[src/rtl/branch_resolver.sv]
// rtl/branch_resolver.sv - branch prediction resolve queue with predictor update and statistics
// Holds predicted directions until execute resolves them in order.

module branch_resolver #(
   parameter int DEPTH = 8,
   parameter int CNT_W = 16
) (
   input  logic                     clk,
   input  logic                     rst,
   input  logic                     pred_valid,
   input  logic                     pred,
   input  logic                     res_valid,
   input  logic                     res_taken,
   input  logic                     flush,
   output logic                     upd_result,
   output logic                     upd_taken,
   output logic                     mispredict,
   output logic                     full,
   output logic                     empty,
   output logic [$clog2(DEPTH):0]   count,
   output logic                     overflow_err,
   output logic                     underflow_err,
   output logic [CNT_W-1:0]         branch_cnt,
   output logic [CNT_W-1:0]         mispred_cnt
);

   localparam int AW = $clog2(DEPTH);
   localparam logic [AW:0] DEPTH_C = (AW+1)'(DEPTH);

   logic [DEPTH-1:0] pred_mem;
   logic [AW-1:0]    wr_ptr;
   logic [AW-1:0]    rd_ptr;
   logic             res_accept;
   logic             enq;
   logic             drop;
   logic             stored_pred;
   logic             miss;

   assign full        = (count == DEPTH_C);
   assign empty       = (count == '0);
   assign stored_pred = pred_mem[rd_ptr];
   assign res_accept  = res_valid && !empty;
   // A simultaneous pop frees a slot, so a full queue can still enqueue.
   assign enq         = pred_valid && !flush && (!full || res_accept);
   assign drop        = pred_valid && !flush && full && !res_accept;
   assign miss        = res_accept && (stored_pred != res_taken);

   always_ff @(posedge clk or posedge rst) begin
      if (rst) begin
         pred_mem      <= '0;
         wr_ptr        <= '0;
         rd_ptr        <= '0;
         count         <= '0;
         upd_result    <= 1'b0;
         upd_taken     <= 1'b0;
         mispredict    <= 1'b0;
         overflow_err  <= 1'b0;
         underflow_err <= 1'b0;
         branch_cnt    <= '0;
         mispred_cnt   <= '0;
      end else begin
         if (enq)
            pred_mem[wr_ptr] <= pred;

         // Power-of-two depth lets pointers wrap by natural overflow.
         if (flush) begin
            rd_ptr <= wr_ptr;
            count  <= '0;
         end else begin
            if (enq)
               wr_ptr <= wr_ptr + 1'b1;
            if (res_accept)
               rd_ptr <= rd_ptr + 1'b1;
            case ({enq, res_accept})
               2'b10:   count <= count + 1'b1;
               2'b01:   count <= count - 1'b1;
               default: count <= count;
            endcase
         end

         upd_result <= res_accept;
         mispredict <= miss;
         if (res_accept)
            upd_taken <= res_taken;

         if (res_accept && (branch_cnt != '1))
            branch_cnt <= branch_cnt + 1'b1;
         if (miss && (mispred_cnt != '1))
            mispred_cnt <= mispred_cnt + 1'b1;

         if (drop)
            overflow_err <= 1'b1;
         if (res_valid && empty)
            underflow_err <= 1'b1;
      end
   end

endmodule

[config.mk]
export PLATFORM = asap7
export DESIGN_NAME = branch_resolver
export DESIGN_NICKNAME = d
export VERILOG_FILES = /design/src/rtl/branch_resolver.sv
export SDC_FILE = /design/constraint.sdc
export NUM_CORES = 1
export LEC_CHECK = 0
export BUFFER_PORTS_ARGS = -buffer_cell BUFx2_ASAP7_75t_R
export CORE_AREA = 1 1 10.3 10.5
export CORNER = TC
export CTS_CLUSTER_SIZE = 40
export DETAILED_ROUTE_END_ITERATION = 8
export DIE_AREA = 0 0 11.3 11.5
export GPL_ROUTABILITY_DRIVEN = 0
export PLACE_DENSITY = 0.77
export REMOVE_ABC_BUFFERS = 1
export SYNTH_ARGS = -nofsm -noshare
export SYNTH_HDL_FRONTEND = slang
export SYNTH_SLANG_ARGS = --single-unit
[constraint.sdc]
# times in ps, capacitances in fF
create_clock -name clk -period 330 [get_ports clk]
set_input_delay 16.5 -clock clk [delete_from_list [all_inputs] [get_ports clk]]
set_output_delay 16.5 -clock clk [all_outputs]
set_load 3 [all_outputs]
==> impl_metrics.py, run 1 <==
metrics = {
    "run_status": {
        "status": "finished with violations",
        "violations": "negative setup slack",
    },
    "clocking": {
        "htree_num_levels": 2,
        "clock-root-buffer": "BUFx2",
        "clock_latency_ps": 58,
        "cts_buffers": 5,
        "tritoncts": "built",
        "clkTransAtPathRegs_ps": 47,
        "clock-sinks": 55,
        "cts_buffer_depth": 2,
    },
    "placement": {
        "dpl_cell_area_um2": 52.33,
        "port-buffer-count": 49,
        "place_inst": 482,
        "dpl.hpwl_um": 563.8,
    },
    "yosys": {
        "postSynthCellCount": 296,
        "synth_common_cells": "INVx1 (58), DFFASRHQNx1 (55), OR3x1 (29)",
        "yosysTopAreaCell": "DFFASRHQNx1",
        "avgSynthCellArea_um2": 0.1457,
        "synthDistinctLibCells": 30,
        "synth_ff_type": "DFFASRHQNx1",
        "synth_area_um2": 43.13,
        "synth_top_area_share_pct": 48.34,
        "ys_seq_area_share_pct": 48.34,
        "synth_seq_cells": 55,
        "yosysMostFrequentCell": "INVx1",
        "synth.area.top_cells": "DFFASRHQNx1 (48%), XNOR2x2 (7.1%), INVx1 (5.9%)",
        "async_reset_ff_share_pct": 100.0,
        "yosys_warnings": 1,
    },
    "sta": {
        "drv_slew": 0,
        "fmax_mhz": 2862,
        "fin_setup_tns_ps": -160.8,
        "rsz0062_at_grt": "yes",
        "whs_ps": 1.450,
        "setup-violations-final": 14,
        "worst_pin_slew_ps": 252.9,
        "max-slew-margin-rel_pct": 20.97,
        "timing.final.ws_setup_ps": -19.36,
        "finalCriticalPeriod_ps": 349.4,
        "finClkSkew_ps": 6.709,
        "hold_violations": 0,
        "fin_crit_sh_pct": 105.9,
    },
    "die": {
        "start_util_pct": 50.88,
        "placeableCoreArea_um2": 84.77,
        "ios": 50,
        "fp.dieH_um": 11.50,
        "row_count": 34,
        "die_area_um2": 130.0,
        "die_x_um": 11.30,
    },
    "grt": {
        "overflow": 0,
        "grtUsageTotal_pct": 7.342,
        "grtUsagem2_pct": 16.25,
        "grt_busiest_layer": "M2",
        "grtUsagem4_pct": 2.431,
        "m3_usage_pct": 15.28,
        "grt_max_degree": 56,
        "grt_pass1_vias": 2864,
        "grt_pass1_wl_um": 1276,
    },
    "critical_path": {
        "cp-startpoint": "mispred_cnt[3]",
        "critPathLaunchType": "register",
        "rr_worst_depth": 7,
        "worstSetupPathType": "register to register",
        "cp_max_fo": 7,
        "end_kind": "register",
        "reg2reg_slack_ps": -19,
        "r2r-end": "mispred_cnt[11]",
        "r2r-start": "mispred_cnt[3]",
        "crit_arrival_ps": 393,
        "worst_ep_required_time_ps": 374,
    },
    "hold_path": {
        "hold_path.class": "primary input to async pin",
    },
    "route": {
        "wl_um": 747,
        "drcViolationCount": 0,
        "wl_per_cell_um": 1.470,
        "dr.first_iter.drc_count": 110,
        "vias_per_cell": 5.864,
        "ant_nets": 0,
        "first_pass_iters": 3,
        "via_count": 2979,
    },
    "cells_and_area": {
        "design_area_um2": 54.91,
        "fillers": 430,
        "fin_cells": 508,
        "drive_above_1_share_pct": 35.00,
        "fin_nets": 447,
        "diodes": 0,
        "syn_to_final_growth_pct": 27.31,
    },
    "job": {
        "maxCapViolations": 0,
    },
    "pwr": {
        "power_mw": 0.7662,
        "power_leakage_nw": 41.17,
        "power_per_cell_area_nw_per_um2": 13950,
        "ir_drop_uv": 3960,
    },
}
[sequential cells by signal, indices dropped and copies added, names as in the netlist]
| name | count |
|---|---|
| pred_mem | 8 |
| mispredict | 1 |
| upd_result | 1 |
| overflow_err | 1 |
| upd_taken | 1 |
| branch_cnt | 16 |
| underflow_err | 1 |
| mispred_cnt | 16 |
| count | 4 |
| rd_ptr | 3 |
| wr_ptr | 3 |
[final cells by class]
type	count	area [um2]	share of cell area, %
Tap cell	68	1.983	3.611
Timing Repair Buffer	89	6.998	12.75
Tie cell	55	2.406	4.381
Inverter	59	2.654	4.833
Sequential cell	55	20.85	37.97
Multi-Input combinational cell	174	19.04	34.68
Clock buffer	8	0.9769	1.779
[per-stage QoR]
step           utilization, %  worst slack, ps
2_1_floorplan               -           -40.80
3_3_place_gp            61.73           -11.90
3_5_place_dp            61.73           -20.12
4_1_cts                 64.00           -25.04
5_1_grt                 64.77           -24.14
6_report                64.77           -19.36
[per-layer routing]
metal / share of wire, % / vias up / wire length, um
M2: 36 / 1628 / 271
M5: 2.8 / 0 / 21
M6: 0 / 0 / 0
M1: - / 1170 / -
M3: 51 / 156 / 384
M4: 9.2 / 25 / 69
M7: 0 / - / 0
[cells in the final DEF, fill, tap and decap left out, types with 2 or more instances in the layout]
cell type / instances
AOI21x1: 2
NAND2x1: 14
BUFx10: 3
AND2x2: 16
OR5x1: 4
INVx1: 57
XNOR2x1: 10
NOR2x2: 2
OR3x1: 29
TIEHIx1: 55
XNOR2x2: 19
OAI21x1: 14
OR2x2: 4
BUFx3: 30
BUFx2: 63
AND4x1: 3
OR4x1: 17
OA211x2: 3
OA21x2: 7
DFFASRHQNx1: 55
AND3x1: 4
AO21x1: 13
NOR2x1: 6
[worst max path at each step]
| stage | to | depth (start not counted) |
|---|---|---|
| after floorplan | mispred_cnt[10] | 7 |
| after global placement | mispred_cnt[8] | 7 |
| after detailed placement | mispred_cnt[12] | 7 |
| after CTS | mispred_cnt[11] | 7 |
| after global routing | mispred_cnt[11] | 7 |
| final | mispred_cnt[11] | 7 |
[worst max-delay path, cell delays in order, from the launching register on]
cell	delay, ps
DFFASRHQNx1	70
OR4x1	48
OR3x1	36
OR4x1	43
OR4x2	58
NOR2x2	24
OR5x1	31
XNOR2x2	23
[report_power, final]
part | leakage [nW] | internal (mW) | total (mW) | switching (mW)
Sequential | 9.45 | 0.241 | 0.283 | 0.0426
Combinational | 30.5 | 0.186 | 0.370 | 0.184
Clock | 1.26 | 0.0536 | 0.113 | 0.0592
Total | 41.2 | 0.480 | 0.766 | 0.286
[logic make-up after synthesis]
kind of cell               synth area share, %
and+or+nand+nor                          22.28
buffers and inverters                    7.978
DFF                                      48.34
AOI/OAI and AO/OA                        9.703
xor gates and xnor gates                 11.12
adders and majority gates               0.4733
other                                   0.1014
[repair_timing]
action / 4_1_cts / 5_1_grt
endpoints found under the hold margin: 13 / 0
gates cloned: 1 / 0
hold buffers: 9 / 0
gates resized for setup: 2 / 2
setup buffers: 1 / 8
pin swaps: 14 / 13
setup endpoints to repair: 14 / 15
Power figures use the tool's default switching activity.
==> run 2, diff against run 1 <==
- CORE_AREA: 1 1 10.3 10.5 -> 1 1 11.3 9.5
- DIE_AREA: 0 0 11.3 11.5 -> 0 0 12.3 10.5
- PLACE_DENSITY: 0.77 -> 0.78
- SETUP_SLACK_MARGIN: default -> 50.0
==> impl_metrics.py, run 2 (synthesized netlist as in run 1, its figures left out) <==
metrics = {
    "pwr": {
        "power_per_cell_area_nw_per_um2": 14000,
        "ir_drop_uv": 4774,
        "power_leakage_nw": 48.67,
    },
    "route": {
        "dr.first_iter.drc_count": 50,
        "drcViolationCount": 0,
        "wl_per_cell_um": 1.507,
        "first_pass_iters": 3,
        "ant_nets": 0,
        "wl_um": 806,
        "via_count": 3153,
        "vias_per_cell": 5.893,
    },
    "grt": {
        "grt_pass1_vias": 2995,
        "grtUsageTotal_pct": 7.589,
        "grt_max_degree": 56,
        "overflow": 0,
        "grt_pass1_wl_um": 1312,
    },
    "cells_and_area": {
        "syn_to_final_growth_pct": 35.97,
        "fin_nets": 480,
        "drive_above_1_share_pct": 41.01,
        "reg_top3": "branch_cnt: 16 flops, mispred_cnt: 16 flops, pred_mem: 8 flops",
        "design_area_um2": 58.64,
        "diodes": 0,
        "final_core_util_pct": 68.29,
        "fillers": 404,
        "mostFrequentLayoutCells": "BUFx2 (62), INVx1 (57), BUFx3 (56), DFFASRHQNx1 (55), TIEHIx1 (55)",
        "final_common_cell": "BUFx2",
    },
    "sta": {
        "max-slew-margin-rel_pct": 21.84,
        "finClkSkew_ps": 8.777,
        "fin_crit_sh_pct": 102.3,
        "finalCriticalPeriod_ps": 337.5,
        "rsz0062_at_grt": "yes",
        "fmax_mhz": 2963,
        "timing.final.ws_setup_ps": -7.450,
        "worst_pin_slew_ps": 250.1,
        "setup-violations-final": 11,
        "drv_slew": 0,
        "hold_violations": 0,
    },
    "critical_path": {
        "r2r-start": "rd_ptr[1]",
        "critPathLaunchType": "register",
        "end_kind": "register",
        "reg2reg_slack_ps": -7,
        "crit_arrival_ps": 380,
        "cp_max_fo": 8,
        "rr_worst_depth": 9,
        "worst_ep_required_time_ps": 373,
        "r2r-end": "mispred_cnt[12]",
        "cp-startpoint": "rd_ptr[1]",
        "worstSetupPathType": "register to register",
    },
    "job": {
        "maxCapViolations": 0,
    },
    "die": {
        "placeableCoreArea_um2": 85.88,
        "die_area_um2": 129.2,
        "die_x_um": 12.30,
        "row_count": 31,
        "ios": 50,
        "start_util_pct": 50.22,
        "fp.dieH_um": 10.50,
    },
    "clocking": {
        "clock-root-buffer": "BUFx2",
        "tritoncts": "built",
        "clock_latency_ps": 62,
        "htree_num_levels": 2,
        "cts_buffers": 5,
        "clkTransAtPathRegs_ps": 52,
        "clock-sinks": 55,
        "cts_buffer_depth": 2,
    },
    "placement": {
        "dpl_cell_area_um2": 52.42,
        "dpl_worst_slack_ps": -19.25,
        "port-buffer-count": 49,
        "dpl.hpwl_um": 569.7,
    },
    "run_status": {
        "violations": "negative setup slack",
        "status": "finished with violations",
    },
    "hold_path": {
        "hold_path.class": "primary input to async pin",
    },
}
[run 2: worst max-delay path: stages, from the launching register on]
cell and delay (ps):
DFFASRHQNx1 67, BUFx6f 24, NAND2x2 8, OA211x2 36, AO21x1 26, OR4x1 48, AND2x6 33, BUFx12f 19
OR4x1 42, XNOR2x1 14
[run 2: routing by layer]
layer  vias to the layer above  share of wire, %  wire (um)  global-route usage, %
M1                        1237                 -          -                      -
M2                        1702                36        290                  17.38
M3                         185                50        405                  15.22
M4                          29                11         87                  2.460
M5                           0               2.7         22                  2.103
M6                           0                 0          0                      0
M7                           -                 0          0                      0
[run 2: layout make-up]
class / instances / area (um2) / share of cell area (%)
Timing Repair Buffer: 121 / 10.41 / 17.75
Tap cell: 62 / 1.808 / 3.083
Inverter: 59 / 2.654 / 4.525
Sequential cell: 55 / 20.85 / 35.55
Multi-Input combinational cell: 175 / 19.87 / 33.89
Clock buffer: 6 / 0.4374 / 0.7459
Tie cell: 55 / 2.406 / 4.102
Clock inverter: 2 / 0.2041 / 0.3481
[run 2: worst max-delay path by stage]
| stage | endpoint |
|---|---|
| final | mispred_cnt[12] |
| after global routing | mispred_cnt[12] |
| after CTS | mispred_cnt[8] |
| after detailed placement | mispred_cnt[12] |
| after global placement | mispred_cnt[8] |
| after floorplan | mispred_cnt[10] |
[run 2: stage by stage]
stage / TNS [ps] / power, mW / hold WS [ps] / std cells
6_report: -34.93 / 0.8210 / 0.1443 / 535
5_1_grt: -156.8 / 0.8504 / -0.1940 / 535
4_1_cts: -93.17 / 0.7780 / 2.962 / 521
3_5_place_dp: -240.4 / 0.6513 / 48.35 / 479
3_3_place_gp: -163.3 / 0.6459 / 48.53 / 479
2_1_floorplan: -577.5 / 0.5422 / 23.64 / 342
[run 2: report_power, final]
| group | switching (mW) | leakage [nW] | internal, mW |
|---|---|---|---|
| clock network | 0.0654 | 0.665 | 0.0227 |
| registers | 0.0398 | 9.45 | 0.241 |
| logic | 0.209 | 38.6 | 0.243 |
[run 2: repair_timing]
action / CTS / global route
hold buffers: 8 / 0
gates cloned: 1 / 1
pin swaps: 37 / 34
hold endpoints to repair: 13 / 0
resized for setup: 10 / 15
setup buffers: 25 / 13
setup endpoints to repair: 42 / 28
